This run uses the ASAP7 PDK with modified .lib files. The gates' delay, capacitance and power values were changed, so the results differ from those of the original ASAP7. The other PDK files (.lef, .gds, wire RC) are unchanged.

**config.mk**
```make
export PLATFORM = asap7
export DESIGN_NAME = tp_probe_bank
export DESIGN_NICKNAME = d
export VERILOG_FILES = /design/src/rtl/tp_pkg.sv /design/src/rtl/tp_stretch.sv /design/src/rtl/tp_probe_bank.sv
export SDC_FILE = /design/constraint.sdc
export NUM_CORES = 1
export LEC_CHECK = 0
export BC_NLDM_LIB_FILES = /design/modified/asap7sc7p5t_AO_RVT_FF_nldm_211120.lib /design/modified/asap7sc7p5t_INVBUF_RVT_FF_nldm_220122.lib /design/modified/asap7sc7p5t_OA_RVT_FF_nldm_211120.lib /design/modified/asap7sc7p5t_SIMPLE_RVT_FF_nldm_211120.lib /design/modified/asap7sc7p5t_SEQ_RVT_FF_nldm_220123.lib
export BUFFER_PORTS_ARGS = -buffer_cell BUFx4_ASAP7_75t_R
export CORE_MARGIN = 1.5
export CORE_UTILIZATION = 55
export CORNER = BC
export DETAILED_ROUTE_END_ITERATION = 16
export PLACE_DENSITY = 0.79
export SYNTH_ARGS = -nofsm -noshare
export SYNTH_HDL_FRONTEND = slang
export SYNTH_HIERARCHICAL = 1
export SYNTH_MINIMUM_KEEP_SIZE = 0
export SYNTH_SLANG_ARGS = --single-unit
```
**constraint.sdc**
```tcl
# times in ps, capacitances in fF
create_clock -name CLK -period 340 [get_ports CLK]
set_input_delay 34 -clock CLK [delete_from_list [all_inputs] [get_ports CLK]]
set_output_delay 34 -clock CLK [all_outputs]
set_load 2 [all_outputs]
```
**src/rtl/tp_pkg.sv**
```systemverilog
// Shared types and default sizing for the test-point probe bank.
// Pure declarations: no latency, no flow control.
package tp_pkg;

    typedef enum logic {
        TP_RUN   = 1'b0,
        TP_BLANK = 1'b1
    } tp_state_e;

    localparam int TP_WIDTH_DEF     = 16;
    localparam int TP_NGRP_DEF      = 4;
    localparam int TP_STRETCH_DEF   = 8;
    localparam int TP_BLANK_CYC_DEF = 4;
    localparam int TP_HOLDOFF_DEF   = 1024;

    // $clog2 that never yields a zero-width vector.
    function automatic int clog2_min1(input int n);
        return (n <= 2) ? 1 : $clog2(n);
    endfunction

endpackage

```
**src/rtl/tp_stretch.sv**
```systemverilog
// One-bit pulse stretcher: a rising edge on din holds dout high for STRETCH more cycles.
// Latency: combinational din -> dout; no backpressure, clr zeroes the counter.
module tp_stretch
    import tp_pkg::*;
#(
    parameter int STRETCH = TP_STRETCH_DEF
) (
    input  logic clk,
    input  logic rst,
    input  logic ena,
    input  logic clr,
    input  logic din,
    output logic dout
);

    localparam int CW = clog2_min1(STRETCH + 1);

    logic          prev_q, prev_d;
    logic [CW-1:0] cnt_q, cnt_d;

    always_comb begin
        prev_d = din;
        cnt_d  = cnt_q;
        if (clr || !ena) begin
            cnt_d = '0;
        end else if (din && !prev_q) begin
            // Retrigger: a fresh edge always reloads the full length.
            cnt_d = CW'(STRETCH);
        end else if (cnt_q != '0) begin
            cnt_d = cnt_q - CW'(1);
        end
        dout = din | (ena && (cnt_q != '0));
    end

    always_ff @(posedge clk or posedge rst) begin
        if (rst) begin
            prev_q <= 1'b0;
            cnt_q  <= '0;
        end else begin
            prev_q <= prev_d;
            cnt_q  <= cnt_d;
        end
    end

endmodule

```
**src/rtl/tp_probe_bank.sv**
```systemverilog
// Test-point driver: muxes one of NGRP probe groups to TP pins with stretch, blanking and optional trigger (TP_TRIG_EN).
// Latency: PROBE -> TP_OUT 2 CLK; SCOPE_SYNC aligned with TP_OUT; select/dir writes take effect next CLK.
// Backpressure: none, outputs free-run every cycle; TP_OUT forced to zero while blanking.
module tp_probe_bank
    import tp_pkg::*;
#(
    parameter int               WIDTH     = TP_WIDTH_DEF,
    parameter int               NGRP      = TP_NGRP_DEF,
    parameter int               STRETCH   = TP_STRETCH_DEF,
    parameter int               BLANK_CYC = TP_BLANK_CYC_DEF,
    parameter int               HOLDOFF   = TP_HOLDOFF_DEF,
    parameter logic [WIDTH-1:0] DIR_RST   = '0
) (
    input  logic                         CLK,
    input  logic                         RST,
    input  logic [NGRP*WIDTH-1:0]        PROBE,
    input  logic                         SEL_WE,
    input  logic [clog2_min1(NGRP)-1:0]  SEL_DATA,
    input  logic                         DIR_WE,
    input  logic [WIDTH-1:0]             DIR_DATA,
    input  logic [WIDTH-1:0]             STRETCH_ENA,
    input  logic [WIDTH-1:0]             TRIG_MASK,
    input  logic [WIDTH-1:0]             TRIG_VAL,
    output logic [WIDTH-1:0]             TP_OUT,
    output logic [WIDTH-1:0]             TP_DIR,
    output logic [clog2_min1(NGRP)-1:0]  SEL_CUR,
    output logic                         BLANKING,
    output logic                         SCOPE_SYNC
);

    localparam int SW = clog2_min1(NGRP);
    localparam int BW = clog2_min1(BLANK_CYC + 1);

    tp_state_e        state_q, state_d;
    logic [SW-1:0]    sel_q, sel_d;
    logic [BW-1:0]    blank_q, blank_d;
    logic [WIDTH-1:0] dir_q, dir_d;
    logic [WIDTH-1:0] stage1_q, stage1_d;
    logic [WIDTH-1:0] out_q, out_d;
    logic [WIDTH-1:0] grp, stretched;
    logic             sel_ok, stretch_clr;

    always_comb begin
        grp = '0;
        for (int g = 0; g < NGRP; g++) begin
            if (sel_q == SW'(g)) grp = PROBE[g*WIDTH +: WIDTH];
        end
    end

    always_comb begin
        sel_ok  = SEL_WE && (int'(SEL_DATA) < NGRP) && (SEL_DATA != sel_q);
        state_d = state_q;
        sel_d   = sel_q;
        blank_d = blank_q;
        if (sel_ok) begin
            // Also restarts the blank window when already blanking.
            sel_d   = SEL_DATA;
            state_d = TP_BLANK;
            blank_d = BW'(BLANK_CYC);
        end else if (state_q == TP_BLANK) begin
            if (blank_q <= BW'(1)) begin
                state_d = TP_RUN;
                blank_d = '0;
            end else begin
                blank_d = blank_q - BW'(1);
            end
        end
        dir_d       = DIR_WE ? DIR_DATA : dir_q;
        stage1_d    = grp;
        stretch_clr = (state_d == TP_BLANK);
        out_d       = (state_d == TP_BLANK) ? '0 : stretched;
    end

    for (genvar i = 0; i < WIDTH; i++) begin : g_str
        tp_stretch #(.STRETCH(STRETCH)) u_str (
            .clk  (CLK),
            .rst  (RST),
            .ena  (STRETCH_ENA[i]),
            .clr  (stretch_clr),
            .din  (stage1_q[i]),
            .dout (stretched[i])
        );
    end

    always_ff @(posedge CLK or posedge RST) begin
        if (RST) begin
            state_q  <= TP_RUN;
            sel_q    <= '0;
            blank_q  <= '0;
            dir_q    <= DIR_RST;
            stage1_q <= '0;
            out_q    <= '0;
        end else begin
            state_q  <= state_d;
            sel_q    <= sel_d;
            blank_q  <= blank_d;
            dir_q    <= dir_d;
            stage1_q <= stage1_d;
            out_q    <= out_d;
        end
    end

    assign TP_OUT   = out_q;
    assign TP_DIR   = dir_q;
    assign SEL_CUR  = sel_q;
    assign BLANKING = (state_q == TP_BLANK);

`ifdef TP_TRIG_EN
    localparam int HW = clog2_min1(HOLDOFF + 1);

    logic          match;
    logic          hist_q, hist_d;
    logic          sync_q, sync_d;
    logic [HW-1:0] hold_q, hold_d;

    // Evaluated on stage 1 and registered, so the pulse lines up with TP_OUT.
    always_comb begin
        match  = (((stage1_q ^ TRIG_VAL) & TRIG_MASK) == '0) && (TRIG_MASK != '0);
        sync_d = match && !hist_q && (state_d == TP_RUN) && (hold_q == '0);
        hist_d = (state_d == TP_BLANK) ? 1'b0 : match;
        hold_d = hold_q;
        if (sync_d) begin
            hold_d = HW'(HOLDOFF);
        end else if (hold_q != '0) begin
            hold_d = hold_q - HW'(1);
        end
    end

    always_ff @(posedge CLK or posedge RST) begin
        if (RST) begin
            hist_q <= 1'b0;
            sync_q <= 1'b0;
            hold_q <= '0;
        end else begin
            hist_q <= hist_d;
            sync_q <= sync_d;
            hold_q <= hold_d;
        end
    end

    assign SCOPE_SYNC = sync_q;
`else
    logic unused_trig;
    assign unused_trig = ^{TRIG_MASK, TRIG_VAL, 32'(HOLDOFF)};
    assign SCOPE_SYNC  = 1'b0;
`endif

endmodule

```
**asap7_excerpts/config.mk**
```make
# Some lines of asap7/config.mk
# The design's config.mk overrides what is set with ?=.
export DONT_USE_CELLS          = *x1p*_ASAP7* *xp*_ASAP7*
export DONT_USE_CELLS          += SDF* ICG*
export PLACE_DENSITY ?= 0.60
export MIN_ROUTING_LAYER       ?= M2
export MIN_CLK_ROUTING_LAYER   ?= M4
export MAX_ROUTING_LAYER       ?= M7
```
**asap7_excerpts/tech.lef**
```lef
# Some lines of asap7/lef/asap7_tech_1x_201209.lef
LAYER M2
  TYPE ROUTING ;
  DIRECTION HORIZONTAL ;
  WIDTH 0.018 ;
  PITCH 0.045 0.036 ;
END M2
LAYER M3
  TYPE ROUTING ;
  DIRECTION VERTICAL ;
  PITCH 0.036 ;
  WIDTH 0.018 ;
END M3
LAYER M4
  TYPE ROUTING ;
  DIRECTION HORIZONTAL ;
  PITCH 0.048 ;
  WIDTH 0.024 ;
END M4
LAYER M5
  TYPE ROUTING ;
  DIRECTION VERTICAL ;
  PITCH 0.048 ;
  WIDTH 0.024 ;
END M5
LAYER M6
  TYPE ROUTING ;
  DIRECTION HORIZONTAL ;
  PITCH 0.064 ;
  WIDTH 0.032 ;
END M6
LAYER M7
  TYPE ROUTING ;
  DIRECTION VERTICAL ;
  PITCH 0.064 ;
  WIDTH 0.032 ;
  TYPE ROUTING ;
  DIRECTION VERTICAL ;
END M7
# Some lines of asap7/lef/asap7sc7p5t_28_R_1x_220121a.lef
SITE asap7sc7p5t
  CLASS CORE ;
  SIZE 0.054 BY 0.270 ;
END asap7sc7p5t
```
**asap7_excerpts/setRC.tcl**
```tcl
# Some lines of asap7/setRC.tcl
# Resistance in kohm and capacitance in fF, per um of wire. Final timing uses extracted values instead.
set_layer_rc -layer M2 -resistance 4.62311E-02 -capacitance 1.84542E-01
set_layer_rc -layer M3 -resistance 3.63251E-02 -capacitance 1.53955E-01
set_layer_rc -layer M4 -resistance 2.03083E-02 -capacitance 1.89434E-01
set_layer_rc -layer M5 -resistance 1.93005E-02 -capacitance 1.71593E-01
set_layer_rc -layer M6 -resistance 1.18619E-02 -capacitance 1.76146E-01
set_layer_rc -layer M7 -resistance 1.25311E-02 -capacitance 1.47030E-01
set_wire_rc -signal -resistance 3.23151E-02 -capacitance 1.73323E-01
set_wire_rc -clock -resistance 5.13971E-02 -capacitance 1.44549E-01
```
**asap7_excerpts/modified/cells.lib**
```liberty
/* modified .lib (not the original values) */
/* An excerpt, not the whole library; the values are the modified ones that the flow read. Cells:
   for some kinds of gate, the type with the most total area after synthesis of the first run. Some
   cells of the worst setup path after synthesis of the first run are included. Some of that path's
   arcs have their delay table, with only the index points near the path's slews and loads. Of an
   arc's conditions, only those that set its delay on the path are kept. The other tables are
   samples, cut to their first index points. Units and nominal conditions, the same in each file,
   are given once. Everything else is left out. */
/* /design/modified/asap7sc7p5t_AO_RVT_FF_nldm_211120.lib (modified) */
library (asap7sc7p5t_AO_RVT_FF_nldm_211120) {
  delay_model : table_lookup;
  capacitive_load_unit (1,ff);
  leakage_power_unit : "1pW";
  time_unit : "1ps";
  voltage_unit : "1V";
  input_threshold_pct_fall : 50;
  input_threshold_pct_rise : 50;
  nom_voltage : 0.77;
  output_threshold_pct_fall : 50;
  output_threshold_pct_rise : 50;
  slew_lower_threshold_pct_fall : 10;
  slew_lower_threshold_pct_rise : 10;
  slew_upper_threshold_pct_fall : 90;
  slew_upper_threshold_pct_rise : 90;
  lu_table_template (delay_template_7x7_x1) {
    variable_1 : input_net_transition;
    variable_2 : total_output_net_capacitance;
  }
  cell (AOI21x1_ASAP7_75t_R) {
    area : 0.11664;
    leakage_power () {
      value : 65.442;
    }
    pin (Y) {
      direction : output;
      function : "(!A1 * !B) + (!A2 * !B)";
      timing () {
        related_pin : "A1";
        timing_sense : negative_unate;
        timing_type : combinational;
        cell_rise (delay_template_7x7_x1) {
          index_1 ("5, 10, 20");
          index_2 ("0.36, 0.72");
          values ( \
            "10.2652, 12.0475", \
            "11.8824, 13.8638", \
            "14.0949, 16.3764" \
          );
        }
      }
    }
    pin (A1) {
      direction : input;
      capacitance : 1.14061;
      rise_capacitance : 1.12542;
      fall_capacitance : 1.14061;
    }
    pin (A2) {
      direction : input;
      capacitance : 1.00259;
      rise_capacitance : 1.00173;
      fall_capacitance : 1.00259;
    }
    pin (B) {
      direction : input;
      capacitance : 1.14229;
      rise_capacitance : 1.14229;
      fall_capacitance : 1.14;
    }
  }
}
/* /design/modified/asap7sc7p5t_INVBUF_RVT_FF_nldm_220122.lib (modified) */
library (asap7sc7p5t_INVBUF_RVT_FF_nldm_211120) {
  lu_table_template (delay_template_7x7_x1) {
    variable_1 : input_net_transition;
    variable_2 : total_output_net_capacitance;
  }
  power_lut_template (power_template_7x7_x1) {
    variable_1 : input_transition_time;
    variable_2 : total_output_net_capacitance;
  }
  cell (BUFx12f_ASAP7_75t_R) {
    area : 0.26244;
    leakage_power () {
      value : 574.046;
    }
    pin (Y) {
      direction : output;
      function : "A";
    }
    pin (A) {
      direction : input;
      capacitance : 2.02936;
      rise_capacitance : 2.02936;
      fall_capacitance : 2.02559;
    }
  }
  cell (BUFx6f_ASAP7_75t_R) {
    area : 0.1458;
    pin (Y) {
      direction : output;
      function : "A";
      timing () {
        related_pin : "A";
        timing_sense : positive_unate;
        timing_type : combinational;
        cell_rise (delay_template_7x7_x1) {
          index_1 ("20, 40");
          index_2 ("2.88, 5.76, 11.52");
          values ( \
            "24.1588, 26.8602, 31.481", \
            "29.6465, 32.4235, 37.1602" \
          );
        }
      }
    }
    pin (A) {
      direction : input;
      capacitance : 1.03986;
      rise_capacitance : 1.03986;
      fall_capacitance : 1.0371;
    }
  }
  cell (INVx1_ASAP7_75t_R) {
    area : 0.04374;
    leakage_power () {
      value : 26.7453;
    }
    pin (Y) {
      direction : output;
      function : "!A";
      timing () {
        related_pin : "A";
        timing_sense : negative_unate;
        timing_type : combinational;
        cell_rise (delay_template_7x7_x1) {
          index_1 ("20, 40, 80");
          index_2 ("0.72, 1.44");
          values ( \
            "9.38125, 12.479", \
            "12.5092, 16.6171", \
            "16.8133, 22.4534" \
          );
        }
      }
      internal_power () {
        related_pin : "A";
        rise_power (power_template_7x7_x1) {
          index_1 ("5, 10, 20");
          index_2 ("0.72, 1.44, 2.88");
          values ( \
            "0.257588, 0.265292, 0.271613", \
            "0.248013, 0.25265, 0.257342", \
            "0.251358, 0.253169, 0.254681" \
          );
        }
      }
    }
    pin (A) {
      direction : input;
      capacitance : 0.622182;
      rise_capacitance : 0.622147;
      fall_capacitance : 0.622182;
    }
  }
}
/* /design/modified/asap7sc7p5t_OA_RVT_FF_nldm_211120.lib (modified) */
library (asap7sc7p5t_OA_RVT_FF_nldm_211120) {
  lu_table_template (delay_template_7x7_x1) {
    variable_1 : input_net_transition;
    variable_2 : total_output_net_capacitance;
  }
  cell (OA211x2_ASAP7_75t_R) {
    area : 0.11664;
    leakage_power () {
      value : 147.226;
    }
    pin (Y) {
      direction : output;
      function : "(A1 * B * C) + (A2 * B * C)";
    }
    pin (A1) {
      direction : input;
      capacitance : 0.405875;
      rise_capacitance : 0.402479;
      fall_capacitance : 0.405875;
    }
    pin (A2) {
      direction : input;
      capacitance : 0.427814;
      rise_capacitance : 0.42755;
      fall_capacitance : 0.427814;
    }
    pin (B) {
      direction : input;
      capacitance : 0.327763;
      rise_capacitance : 0.327763;
      fall_capacitance : 0.322718;
    }
    pin (C) {
      direction : input;
      capacitance : 0.335446;
      rise_capacitance : 0.335446;
      fall_capacitance : 0.329356;
    }
  }
  cell (OAI21x1_ASAP7_75t_R) {
    area : 0.11664;
    pin (Y) {
      direction : output;
      function : "(!A1 * !A2) + (!B)";
      timing () {
        related_pin : "A2";
        timing_sense : negative_unate;
        timing_type : combinational;
        cell_rise (delay_template_7x7_x1) {
          index_1 ("20, 40");
          index_2 ("0.72, 1.44, 2.88, 5.76");
          values ( \
            "11.6845, 14.0776, 18.4897, 26.606", \
            "14.5966, 17.5188, 22.6309, 31.6734" \
          );
        }
      }
    }
    pin (A1) {
      direction : input;
      capacitance : 0.929407;
      rise_capacitance : 0.929407;
      fall_capacitance : 0.91869;
    }
    pin (A2) {
      direction : input;
      capacitance : 0.80919;
      rise_capacitance : 0.808207;
      fall_capacitance : 0.80919;
    }
    pin (B) {
      direction : input;
      capacitance : 1.03417;
      rise_capacitance : 1.0337;
      fall_capacitance : 1.03417;
    }
  }
}
/* /design/modified/asap7sc7p5t_SIMPLE_RVT_FF_nldm_211120.lib (modified) */
library (asap7sc7p5t_SIMPLE_RVT_FF_nldm_250407) {
  lu_table_template (delay_template_7x7) {
    variable_1 : input_net_transition;
    variable_2 : total_output_net_capacitance;
  }
  power_lut_template (power_template_7x7) {
    variable_1 : input_transition_time;
    variable_2 : total_output_net_capacitance;
  }
  cell (AND3x1_ASAP7_75t_R) {
    area : 0.08748;
    cell_leakage_power : 70.9305;
    leakage_power () {
      value : 70.9305;
    }
    pin (Y) {
      direction : output;
      function : "(A * B * C)";
      timing () {
        related_pin : "B";
        timing_sense : positive_unate;
        timing_type : combinational;
        cell_rise (delay_template_7x7) {
          index_1 ("5, 10, 20, 40");
          index_2 ("0.72, 1.44");
          values ( \
            "22.3074, 25.7714", \
            "23.5657, 27.0197", \
            "26.0405, 29.5136", \
            "29.6317, 33.1987" \
          );
        }
      }
    }
    pin (A) {
      direction : input;
      capacitance : 0.457325;
      rise_capacitance : 0.456695;
      fall_capacitance : 0.457325;
    }
    pin (B) {
      direction : input;
      capacitance : 0.428713;
      rise_capacitance : 0.428713;
      fall_capacitance : 0.420893;
    }
    pin (C) {
      direction : input;
      capacitance : 0.451792;
      rise_capacitance : 0.451792;
      fall_capacitance : 0.443435;
    }
  }
  cell (NAND2x1_ASAP7_75t_R) {
    area : 0.08748;
    cell_leakage_power : 110.995;
    leakage_power () {
      value : 110.995;
    }
    pin (Y) {
      direction : output;
      function : "(!A) + (!B)";
      timing () {
        related_pin : "A";
        timing_sense : negative_unate;
        timing_type : combinational;
        cell_fall (delay_template_7x7) {
          index_1 ("10, 20, 40");
          index_2 ("5.76, 11.52");
          values ( \
            "26.6994, 44.9157", \
            "29.851, 48.1277", \
            "35.1798, 54.3828" \
          );
        }
      }
      internal_power () {
        related_pin : "B";
        rise_power (power_template_7x7) {
          index_1 ("5, 10, 20");
          index_2 ("0.72, 1.44, 2.88");
          values ( \
            "0.380718, 0.416248, 0.448757", \
            "0.347238, 0.378063, 0.413918", \
            "0.335401, 0.353842, 0.378582" \
          );
        }
      }
    }
    pin (A) {
      direction : input;
      capacitance : 0.852394;
      rise_capacitance : 0.852394;
      fall_capacitance : 0.825795;
    }
    pin (B) {
      direction : input;
      capacitance : 0.853634;
      rise_capacitance : 0.852363;
      fall_capacitance : 0.853634;
    }
  }
  cell (NOR2x2_ASAP7_75t_R) {
    area : 0.1458;
    cell_leakage_power : 140.375;
    leakage_power () {
      value : 140.375;
    }
    pin (Y) {
      direction : output;
      function : "(!A * !B)";
      timing () {
        related_pin : "A";
        timing_sense : negative_unate;
        timing_type : combinational;
        cell_rise (delay_template_7x7) {
          index_1 ("5, 10, 20");
          index_2 ("1.44, 2.88, 5.76");
          values ( \
            "13.3862, 17.1655, 24.5449", \
            "15.7417, 19.6525, 27.0768", \
            "18.7834, 23.4614, 31.7008" \
          );
        }
      }
    }
    pin (A) {
      direction : input;
      capacitance : 1.98181;
      rise_capacitance : 1.91645;
      fall_capacitance : 1.98181;
    }
    pin (B) {
      direction : input;
      capacitance : 2.09299;
      rise_capacitance : 2.09299;
      fall_capacitance : 2.08902;
    }
  }
  cell (TIEHIx1_ASAP7_75t_R) {
    area : 0.04374;
    cell_leakage_power : 1.26268;
    leakage_power () {
      value : 1.26268;
    }
    pin (H) {
      direction : output;
      function : "1";
    }
  }
  cell (XNOR2x1_ASAP7_75t_R) {
    area : 0.17496;
    cell_leakage_power : 196.13;
    leakage_power () {
      value : 196.13;
    }
    pin (Y) {
      direction : output;
      function : "(A * B) + (!A * !B)";
      timing () {
        related_pin : "B";
        timing_sense : positive_unate;
        timing_type : combinational;
        when : "A";
        cell_fall (delay_template_7x7) {
          index_1 ("20, 40");
          index_2 ("0.72, 1.44");
          values ( \
            "32.4457, 35.6696", \
            "40.359, 43.6827" \
          );
        }
      }
    }
    pin (A) {
      direction : input;
      capacitance : 1.16004;
      rise_capacitance : 1.12924;
      fall_capacitance : 1.16004;
    }
    pin (B) {
      direction : input;
      capacitance : 1.17248;
      rise_capacitance : 1.16262;
      fall_capacitance : 1.17248;
    }
  }
}
/* /design/modified/asap7sc7p5t_SEQ_RVT_FF_nldm_220123.lib (modified) */
library (asap7sc7p5t_SEQ_RVT_FF_nldm_220123) {
  lu_table_template (delay_template_7x7) {
    variable_1 : input_net_transition;
    variable_2 : total_output_net_capacitance;
  }
  power_lut_template (passive_power_template_7x1) {
    variable_1 : input_transition_time;
  }
  cell (DFFASRHQNx1_ASAP7_75t_R) {
    area : 0.37908;
    leakage_power () {
      value : 257.406;
    }
    pin (QN) {
      direction : output;
      function : "IQN";
      timing () {
        related_pin : "CLK";
        timing_sense : non_unate;
        timing_type : rising_edge;
        cell_fall (delay_template_7x7) {
          index_1 ("5, 10, 20");
          index_2 ("2.88, 5.76, 11.52");
          values ( \
            "53.3025, 64.2845, 81.9953", \
            "55.0557, 66.0344, 83.7445", \
            "58.253, 69.2322, 86.9393" \
          );
        }
      }
    }
    pin (CLK) {
      direction : input;
      capacitance : 0.372332;
      rise_capacitance : 0.372332;
      fall_capacitance : 0.372189;
      internal_power () {
        when : "(!D * !RESETN * !SETN * !QN)";
        rise_power (passive_power_template_7x1) {
          index_1 ("5, 10");
          values ( \
            "0.331155, 0.326363" \
          );
        }
      }
    }
    pin (D) {
      direction : input;
      capacitance : 0.461337;
      rise_capacitance : 0.461337;
      fall_capacitance : 0.459178;
    }
    pin (RESETN) {
      direction : input;
      capacitance : 0.594153;
      rise_capacitance : 0.594153;
      fall_capacitance : 0.592224;
    }
    pin (SETN) {
      direction : input;
      capacitance : 0.8617;
      rise_capacitance : 0.859961;
      fall_capacitance : 0.8617;
    }
    ff (IQN,IQNN) {
      clear : "!SETN";
      clocked_on : "CLK";
      next_state : "!D";
      preset : "!RESETN";
    }
  }
}
```
The following results are with the modified .lib, not the original.
* Yosys cells after proc, flatten, opt, wreduce, memory -nomap -nowiden
Cells that the tools add are included.
Word-level totals: register bits 134, input bits 134, word-level logic and storage cells 250
Cells by class: add/subtract/negate cells 17, magnitude comparators 1, equality and inequality tests 4, multiplexer cells 59, bitwise gates (word level) 16, reductions and logical operators 115
Operators with widths (count):
- two-way mux 4 bit | 48
- two-way mux 16 bit | 5
- nonzero test 4 bit | 16
- subtractor 4 x 1 -> 4 bit, second input constant | 16
- nonzero test 3 bit | 16
- logical AND 1 bit | 33
- zero test 1 bit | 32
- logical OR 1 bit | 16
- OR 1 bit | 16
- two-way mux 3 bit | 3
- == test 2 bit, second input constant | 2
- less-or-equal comparator 3 x 1 -> 1 bit, second input constant | 1
- two-way mux 1 bit | 3
- subtractor 3 x 1 -> 3 bit, second input constant | 1
- == test 2 x 1 -> 1 bit, second input constant | 1
- zero test 2 bit | 1
- inequality test 2 bit | 1
- nonzero test 2 bit | 1

* Logic depth before layout (Yosys ltp)
Gate-level depths: netlist of the first run.
depth in word-level cells 6, mapped depth 7

* By module
Netlist of the first run, hierarchy kept.
By module, submodules not included:
- tp_stretch | times used 16, cells an instance 24, area each 3.572 µm²
- tp_probe_bank | times used 1, cells an instance 321, area each 42.282 µm²

* Worst setup path before layout of the first run
OpenSTA, ideal clock, no wires.
path kind reg-to-reg, start point register sel_q[1], in the netlist SEL_CUR[1], end point register g_str[0].u_str.cnt_q[0], arrival time 255.3 ps, slack 67.6 ps, stages on the path, launching flop included 8, cell sequence DFFASRHQNx1 > XNOR2x1 > OAI21x1 > BUFx6f > NAND2x1 > INVx1 > AND3x1 > AND3x1
Between the ends: cells in the longest elaborated chain, start to end 5, elaborated cells between the ends (all ways) 6
RTL lines:
- start, declared | line tp_probe_bank.sv:35 | logic [SW-1:0] sel_q, sel_d;
- start signal, assigned | line tp_probe_bank.sv:95 | sel_q <= sel_d;
- inequality test 2 bit (*) | line tp_probe_bank.sv:51 | sel_ok = SEL_WE && (int'(SEL_DATA) < NGRP) && (SEL_DATA != sel_q);
- logical AND 1 bit (*) | line tp_probe_bank.sv:51
- two-way mux 1 bit (*) | line tp_probe_bank.sv:55 | if (sel_ok) begin
- via state_d | line tp_probe_bank.sv:34 | tp_state_e state_q, state_d;
- logical OR 1 bit (*) | line tp_stretch.sv:24 | if (clr || !ena) begin
- nonzero test 3 bit (no line) or two-way mux 4 bit (tied branches)
- end signal, assigned | line tp_stretch.sv:41 | cnt_q <= cnt_d;
- end, declared | line tp_stretch.sv:19 | logic [CW-1:0] cnt_q, cnt_d;
The timed path passes the listed nets; every way through them passes the cells marked *. A chain may end at the register's enable or synchronous reset.

* Final worst setup path of the first run
start point register sel_q[0], in the netlist SEL_CUR[0], end point output port SEL_CUR[0]
RTL lines:
- end, declared | line tp_probe_bank.sv:26 | output logic [clog2_min1(NGRP)-1:0] SEL_CUR,
No word-level cell between the ends.

* Use of the excerpt's cells after synthesis of the first run
Cells by type:
- DFFASRHQNx1 | count 134, total area 50.797 µm²
- INVx1 | count 167, total area 7.305 µm²
- NAND2x1 | count 67, total area 5.861 µm²
- OA211x2 | count 48, total area 5.599 µm²
- AND3x1 | count 59, total area 5.161 µm²
- NOR2x2 | count 16, total area 2.333 µm²
- OAI21x1 | count 18, total area 2.100 µm²
- AOI21x1 | count 17, total area 1.983 µm²
- BUFx12f | count 3, total area 0.787 µm²
- TIEHIx1 | count 17, total area 0.744 µm²
- XNOR2x1 | count 2, total area 0.350 µm²
- BUFx6f | count 2, total area 0.292 µm²
- types not in the excerpt (13) | count 155, total area 16.125 µm²
- total | count 705, total area 99.436 µm²

* Slew, load and delay along the worst setup path after synthesis of the first run
OpenSTA, ideal clock, no wires.
Launch: path kind reg-to-reg, launch clock arrival 0.0 ps
Arc by arc:
- DFFASRHQNx1 | arc CLK->QN, edge in and out rise->fall, slew at the input 0.0 ps, fanout 9, load 4.22 fF, arc delay 56.7 ps
- XNOR2x1 | arc B->Y, edge in and out fall->fall, slew at the input 37.8 ps, fanout 1, load 0.81 fF, arc delay 39.9 ps
- OAI21x1 | arc A2->Y, edge in and out fall->rise, slew at the input 24.1 ps, fanout 2, load 2.08 fF, arc delay 16.8 ps
- BUFx6f | arc A->Y, edge in and out rise->rise, slew at the input 23.5 ps, fanout 10, load 5.41 fF, arc delay 27.5 ps
- NAND2x1 | arc A->Y, edge in and out rise->fall, slew at the input 14.6 ps, fanout 17, load 10.41 fF, arc delay 42.9 ps
- INVx1 | arc A->Y, edge in and out fall->rise, slew at the input 78.4 ps, fanout 2, load 0.86 fF, arc delay 17.7 ps
- AND3x1 | arc B->Y, edge in and out rise->rise, slew at the input 21.9 ps, fanout 3, load 1.38 fF, arc delay 29.6 ps
- AND3x1 | arc B->Y, edge in and out rise->rise, slew at the input 17.6 ps, fanout 1, load 0.46 fF, arc delay 24.2 ps
At the end point: arrival time 255.3 ps, required time 322.9 ps, slack 67.6 ps

The following results are with the modified .lib, not the original.
==> results of run 1 <==
==> layout make-up <==
| class | count | area, sq um |
|---|---|---|
| clock buffer | 23 | 4.33 |
| clock inverter | 9 | 0.642 |
| fill | 813 | 40.9 |
| inverter | 168 | 7.38 |
| multi-input combinational | 369 | 38.5 |
| sequential | 134 | 50.8 |
| tap | 98 | 2.86 |
| tie | 135 | 5.90 |
| timing repair buffer | 297 | 25.9 |
==> power groups by stage <==
stage	registers (mW)	logic (mW)	clock network, mW
after floorplan	0.570	0.415	0
after global placement	0.573	0.595	0
after CTS	0.562	0.671	0.761
after global routing	0.566	0.701	0.782
final	0.562	0.673	0.757
after detailed placement	0.574	0.601	0
==> how the worst max path moves through the flow <==
stage,from,endpoint,slack (ps),depth (start not counted)
after floorplan,SEL_CUR[1],g_str[0].u_str/cnt_q[0],68,7
after global placement,SEL_DATA[0],g_str[9].u_str/cnt_q[0],73,8
after detailed placement,SEL_DATA[0],g_str[6].u_str/cnt_q[0],67,8
after CTS,SEL_CUR[1],SEL_CUR[1],8,3
after global routing,SEL_CUR[0],SEL_CUR[0],8,3
final,SEL_CUR[0],SEL_CUR[0],22,3
==> through the flow <==
stage          hold WS (ps)  utilization, %
2_1_floorplan          27.5               -
3_3_place_gp           38.3            67.8
3_5_place_dp           38.6            67.8
4_1_cts               0.755            76.9
5_1_grt               0.489            76.9
6_report               3.79            76.9
==> repair_timing <==
item / 4_1_cts / 5_1_grt
gates resized for setup: 0 / 2
hold endpoints to repair: 200 / 1
hold buffers: 153 / 1
endpoints found under the setup margin: 0 / 2
==> placed cells by master, fill, tap and decap left out, types with 2 or more instances in the layout <==
cell / instances
BUFx3: 4
BUFx10: 16
NOR2x2: 16
NAND2x2: 16
INVx2: 6
BUFx12: 2
BUFx4: 138
OA211x2: 48
AND3x1: 59
TIEHIx1: 134
OA21x2: 52
AOI21x1: 17
BUFx2: 156
AND3x2: 22
BUFx6f: 2
AO21x2: 17
XNOR2x1: 2
NOR2x1: 17
INVx3: 2
INVx1: 166
DFFASRHQNx1: 134
NAND2x1: 67
BUFx8: 2
OAI21x1: 18
INVx4: 3
AND4x2: 16
==> layer usage <==
layer | up-vias | track usage, % | share of wire, %
M6 | 0 | 0 | 0
M7 | - | 0 | 0
M2 | 4072 | 20.2 | 31
M3 | 511 | 20.9 | 50
M5 | 0 | 3.69 | 5.0
M4 | 86 | 4.85 | 14
M1 | 2934 | - | -
==> kinds of logic (layout without fill, tap and decap cells) <==
family	count (synthesis)	count (layout)	share of synthesized area [%]
AOI/OAI and AO/OA	152	152	16.8
xor gates and xnor gates	2	2	0.352
buffers and inverters	184	497	9.35
DFF	134	134	51.1
other	18	135	0.792
and+or+nand+nor	215	215	21.6
==> worst max-delay path, stage by stage (launching register included) <==
cell         delay (ps)
DFFASRHQNx1          51
BUFx4                86
INVx2                12
BUFx4                38
==> sequential cells by signal (all words and copies together) (netlist names) <==
| name | count |
|---|---|
| SEL_CUR | 2 |
| g_str.u_str/cnt_q | 64 |
| g_str.u_str/prev_q | 16 |
| stage1_q | 16 |
| TP_DIR | 16 |
| blank_q | 3 |
| TP_OUT | 16 |
| BLANKING | 1 |
==> results.cfg, run 1 <==
[clock_tree]
post-cts-setup-buffers = 0
clock_latency_ps = 94
h-tree-depth = 4
cts_root_buffer = BUFx4
cts_buffers = 17
cts_tree = done
clock-sinks = 134
clockBufferDepth = 2
clk_pin_slew_ps = 16

[drt]
vias = 7603
wl_m2_um = 664
viasPerCell = 6.17
drtPass1Iterations = 4
drtAntennaViolNets = 0
m4_wirelength_um = 302
drt_iter0_markers = 212
wl_m3_mm = 1.07
post_drt_wl_per_cell_um = 1.74
drc = 0
routed_wl_mm = 2.14

[sta]
hold_viol_final = 0
maxSlewViolCount = 0
setup_viol = 0
tns_ps = 0
period_share_pct = 93.6
setup_slack_ps = 21.9
rsz0062_at_grt = no
tightestPinTransition_ps = 141
fmax_mhz = 3140
relSlewSlack_pct = 55.9
skew_ps = 5.42
min_period_ps = 318

[setup_path]
rr_endpoint = stage1_q[7]
crit_type = flop to output pin
crit_path_start_kind = flop
r2r_setup_slack_ps = 54
r2r_cells = 6
required_ps = 306
cp_max_fo = 65
crit_path_end_kind = output pin
worstPathArrival_ps = 284
r2r_start = SEL_CUR[0]

[synthesis]
ys.flop_type = DFFASRHQNx1
yosys_register_bits = 134
syn_inst = 705
synthDistinctLibCells = 25
yosys-top-cells-count = INVx1, DFFASRHQNx1, NAND2x1
synth_top_area_share_pct = 51.1
synthTopCellsByArea = DFFASRHQNx1, INVx1, NAND2x1
async_flop_share_pct = 100
yosys.area.top_type = DFFASRHQNx1
netlist_area_sq_um = 99.4
synth_most_common_cell = INVx1
syn_avg_cell_area_sq_um = 0.141
synth-seq-area-share_pct = 51.1
synth_warnings = 48

[final_layout]
antenna_cells = 0
design_area_sq_um = 136
nNetsFinal = 1256
syn2layout_area_growth_pct = 37.1
drive_above_1_share_pct = 45.7
instances_no_fill = 1233

[floorplan]
start_util_pct = 56.1
die_h_um = 16.4
core_area_sq_um = 177
die_w_um = 16.4
io_pins = 170
row_count = 49
die_area_sq_um = 270

[pwr]
p_comb_share_pct = 33.8
p_clk_share_pct = 38.0
pwr-share-seq_pct = 28.2
cellLeakagePower_nw = 83.9
design_power_total_mw = 1.99
swShare_pct = 24.0
net-switching-power_uw = 479
irDropWorstVdd_v = 0.00622
p_int_mw = 1.51
p_per_area_mw_per_mm2 = 14600

[placed_design]
dp_cells = 1047
dp_hpwl_mm = 1.45
gp_congestion = 0.572
port_buffers = 136
dp_slack_ps = 67.0
dpl_cell_area_sq_um = 120

[hold_path]
hp-class = input port to async pin

[job]
max_cap_viol_count = 0

[grt]
grtUsageTotal_pct = 10.1
grt_start_max_net_pins = 66
grt_pass1_wl_mm = 3.47
grt_pass1_vias = 7269
grt_overflow_total = 0

[run_status]
status = finished clean
(Power assumes the default switching activity.)
==> run 2, diff against run 1 <==
--- a/config.mk
+++ b/config.mk
@@ -11,7 +11,7 @@
 export CORE_UTILIZATION = 55
 export CORNER = BC
 export DETAILED_ROUTE_END_ITERATION = 16
-export PLACE_DENSITY = 0.79
+export PLACE_DENSITY = 0.81
 export SYNTH_ARGS = -nofsm -noshare
 export SYNTH_HDL_FRONTEND = slang
 export SYNTH_HIERARCHICAL = 1
The following results are with the modified .lib, not the original.
==> results.cfg, run 2 (synthesis gave the netlist of run 1 again) <==
[sta]
tns_ps = 0
hold_viol_final = 0
min_period_ps = 322
period_share_pct = 94.8
rsz0062_at_grt = no
maxSlewViolCount = 0
skew_ps = 5.13
fmax_mhz = 3100
relSlewSlack_pct = 41.3
tightestPinTransition_ps = 188
setup_viol = 0

[drt]
drtAntennaViolNets = 0
drc = 0
top_layer = M5
wl_m3_mm = 1.05
drt_iter0_markers = 202
wl_m2_um = 672
viasPerCell = 6.19
routed_wl_mm = 2.10
post_drt_wl_per_cell_um = 1.70
vias = 7618
drtPass1Iterations = 4
m4_wirelength_um = 292

[run_status]
status = finished clean

[floorplan]
core_area_sq_um = 177
die_w_um = 16.4
row_count = 49
io_pins = 170
start_util_pct = 56.1
die_area_sq_um = 270
die_h_um = 16.4

[pwr]
cellLeakagePower_nw = 83.9
irDropWorstVdd_v = 0.00619
design_power_total_mw = 2.01
p_per_area_mw_per_mm2 = 14800

[setup_path]
r2r_setup_slack_ps = 43
critical_path.endpoint = SEL_CUR[0]
required_ps = 306
r2r_start = SEL_CUR[0]
r2r_cells = 6
critPathLaunch = SEL_CUR[0]
crit_type = flop to output pin
crit_chain = BUFx3 -> INVx2 -> BUFx4
worstPathArrival_ps = 288
slowest_delay_ps = 85
cp_max_fo = 65
slowest_stage = BUFx3
rr_endpoint = stage1_q[3]
crit_path_start_kind = flop
crit_path_end_kind = output pin

[clock_tree]
clock_latency_ps = 93
clockBufferDepth = 2
cts_tree = done
clk_pin_slew_ps = 17
post-cts-setup-buffers = 0
cts_root_buffer = BUFx4
cts_buffers = 17
clock-sinks = 134
h-tree-depth = 4

[final_layout]
regArea_sq_um = 50.8
fillers = 790
drive_above_1_share_pct = 45.6
syn2layout_area_growth_pct = 36.9
largest_reg_flops = 64
final_core_util_pct = 76.9
final_common_cell = INVx1
largest_register = g_str.u_str/cnt_q
multiInputGateArea_sq_um = 38.5
nNetsFinal = 1254
design_area_sq_um = 136
antenna_cells = 0
final_cell_mix = INVx1, BUFx2, BUFx4

[grt]
grtUsageTotal_pct = 9.73
grt_start_max_net_pins = 66
grt_overflow_total = 0
grt_pass1_vias = 7178
grt_pass1_wl_mm = 3.37

[placed_design]
gp_congestion = 0.563
dpl_cell_area_sq_um = 120
dp_hpwl_mm = 1.38
port_buffers = 136

[hold_path]
min-delay-start = STRETCH_ENA[11]
hp-class = input port to flop

[job]
max_cap_viol_count = 0
## run 2: critical path, delay by kind of cell (launching register included)
family | cells | cell delay (ps)
buf+inv | 3 | 138
flops | 1 | 52
## run 2: through the flow
stage,setup WS [ps],std cells,hold slack (ps)
final,17.5,1231,5.10
after global routing,0.746,1231,0.443
after CTS,10.2,1231,2.38
after detailed placement,86.5,1047,39.1
after global placement,88.7,1047,38.3
after floorplan,67.6,822,27.5
## run 2: worst min path at each step
stage,to,slack [ps],cells past startpoint
global placement,g_str[1].u_str/prev_q,38,1
CTS,g_str[12].u_str/cnt_q[1],2,4
global route,g_str[12].u_str/cnt_q[1],0.4,4
floorplan,g_str[0].u_str/cnt_q[0],27,1
detailed placement,g_str[0].u_str/prev_q,39,1
finish,g_str[11].u_str/cnt_q[1],5,4
## run 2: area by class of cell
cell class | instances | area share [%]
clock inverter | 9 | 0.460
clock buffer | 23 | 3.30
inverter | 168 | 5.42
sequential | 134 | 37.3
multi-input combinational | 369 | 28.3
timing repair buffer | 295 | 18.8
tap | 98 | 2.10
tie | 135 | 4.34
## run 2: power breakdown
part           internal, mW  switching [mW]
logic                 0.430           0.238
registers             0.521          0.0423
clock network         0.583           0.197
## run 2: metal layers
metal / vias to the layer above / track usage (%)
M1: 2930 / -
M5: 0 / 2.61
M3: 525 / 19.9
M7: - / 0
M6: 0 / 0
M4: 71 / 4.62
M2: 4092 / 20.7
## run 2: timing repair
| item | 4_1_cts | 5_1_grt |
|---|---|---|
| hold buffers | 152 | 0 |
| endpoints found under the hold margin | 194 | 0 |
| endpoints found under the setup margin | 0 | 1 |
| gates resized for setup | 0 | 1 |
==> run 3, diff against run 2 <==
==> constraint.sdc (replaced) <==
# times in ps, capacitances in fF
create_clock -name CLK -period 360 [get_ports CLK]
set_input_delay 18 -clock CLK [delete_from_list [all_inputs] [get_ports CLK]]
set_output_delay 18 -clock CLK [all_outputs]
set_load 2 [all_outputs]
The following results are with the modified .lib, not the original.
==> results.cfg, run 3 (synthesis gave the netlist of run 1 again) <==
[final_layout]
final_core_util_pct = 80.0
nNetsFinal = 1330
multiInputGateArea_sq_um = 38.5
final_common_cell = BUFx2
syn2layout_area_growth_pct = 42.6
fillers = 743
largest_register = g_str.u_str/cnt_q
antenna_cells = 0
largest_reg_flops = 64
final_cell_mix = BUFx2, INVx1, BUFx4
regArea_sq_um = 50.8
drive_above_1_share_pct = 49.0

[grt]
grtUsageTotal_pct = 11.4
grt_overflow_total = 0
grt_start_max_net_pins = 66
grt_pass1_vias = 7924
grt_pass1_wl_mm = 3.88

[drt]
drtPass1Iterations = 4
viasPerCell = 6.35
drt_iter0_markers = 176
drtAntennaViolNets = 0
post_drt_wl_per_cell_um = 1.93
drc = 0
vias = 8295
routed_wl_mm = 2.52

[setup_path]
required_ps = 342
crit_type = flop to output pin
r2r_cells = 6
r2r_start = SEL_CUR[0]
r2r_setup_slack_ps = 57
crit_path_start_kind = flop
cp_max_fo = 65
rr_endpoint = stage1_q[10]
worstPathArrival_ps = 297
crit_path_end_kind = output pin

[sta]
tightestPinTransition_ps = 189
maxSlewViolCount = 0
period_share_pct = 87.4
hold_viol_final = 0
skew_ps = 5.46
rsz0062_at_grt = no
setup_viol = 0
fmax_mhz = 3180
min_period_ps = 315
tns_ps = 0
relSlewSlack_pct = 40.8

[pwr]
p_per_area_mw_per_mm2 = 13900
p_comb_share_pct = 34.4
p_clk_share_pct = 38.5
swShare_pct = 23.5
design_power_total_mw = 1.97
pwr-share-seq_pct = 27.1
irDropWorstVdd_v = 0.00495
cellLeakagePower_nw = 88.0
p_int_mw = 1.50
net-switching-power_uw = 462

[floorplan]
die_h_um = 16.4
row_count = 49
io_pins = 170
core_area_sq_um = 177
die_w_um = 16.4
die_area_sq_um = 270
start_util_pct = 56.1

[clock_tree]
clockBufferDepth = 2
clock_latency_ps = 94
post-cts-setup-buffers = 0
cts_buffers = 17
cts-resized-gates = 0
clock-sinks = 134
h-tree-depth = 4
cts_root_buffer = BUFx4
cts_tree = done
clk_pin_slew_ps = 17

[placed_design]
port_buffers = 136
gp_congestion = 0.565
dp_hpwl_mm = 1.41

[hold_path]
hp-class = input port to flop
hold_depth = 5
min_to = stage1_q[8]
min-delay-start = PROBE[40]

[job]
max_cap_viol_count = 0

[run_status]
status = finished clean
-- run 3: per-layer routing --
metal  global-route usage [%]  up-vias  share of wire, %  wire, um
M7                          0        -                 0         0
M6                          0        0                 0         0
M5                       3.58        0               4.9       123
M4                       4.86      103                13       333
M3                       24.4      636                52      1300
M2                       22.8     4474                30       759
M1                          -     3082                 -         -
-- run 3: power by group through the flow --
stage / combinational, mW / clock (mW) / sequential (mW)
3_3_place_gp: 0.563 / 0 / 0.542
2_1_floorplan: 0.392 / 0 / 0.539
6_report: 0.677 / 0.756 / 0.533
4_1_cts: 0.660 / 0.754 / 0.532
3_5_place_dp: 0.567 / 0 / 0.542
5_1_grt: 0.703 / 0.775 / 0.537
-- run 3: per-stage QoR --
stage,hold WS [ps],area [sq um],setup WS (ps),cells
2_1_floorplan,11.5,105,87.6,822
3_3_place_gp,38.4,120,98.7,1045
3_5_place_dp,39.4,120,93.2,1045
4_1_cts,-4.42,141,45.4,1293
5_1_grt,0.380,142,30.2,1307
6_report,4.10,142,45.3,1307
-- run 3: worst max path at each step --
stage,to,from,depth (start not counted),slack [ps]
2_1_floorplan,g_str[0].u_str/cnt_q[0],SEL_CUR[1],7,88
3_3_place_gp,g_str[12].u_str/cnt_q[0],SEL_CUR[0],6,99
3_5_place_dp,g_str[3].u_str/cnt_q[0],SEL_CUR[0],6,93
4_1_cts,SEL_CUR[0],SEL_CUR[0],3,45
5_1_grt,SEL_CUR[1],SEL_CUR[1],3,30
6_report,SEL_CUR[0],SEL_CUR[0],3,45
-- run 3: timing repair --
| item | in CTS | in global routing |
|---|---|---|
| hold endpoints to repair | 195 | 22 |
| endpoints found under the setup margin | 0 | 0 |
| hold buffers | 216 | 14 |
-- run 3: worst max-delay path, cell delays in order, from the launching register on --
cell	delay, ps
DFFASRHQNx1	52
BUFx3	90
INVx2	14
BUFx4	41
-- run 3: final cells by class --
class                           instances  share of cell area [%]
Multi-Input combinational cell        369                    27.2
Clock inverter                          5                   0.237
Tap cell                               98                    2.02
Tie cell                              135                    4.16
Inverter                              168                    5.19
Timing Repair Buffer                  371                    22.0
Clock buffer                           27                    3.41
Sequential cell                       134                    35.8
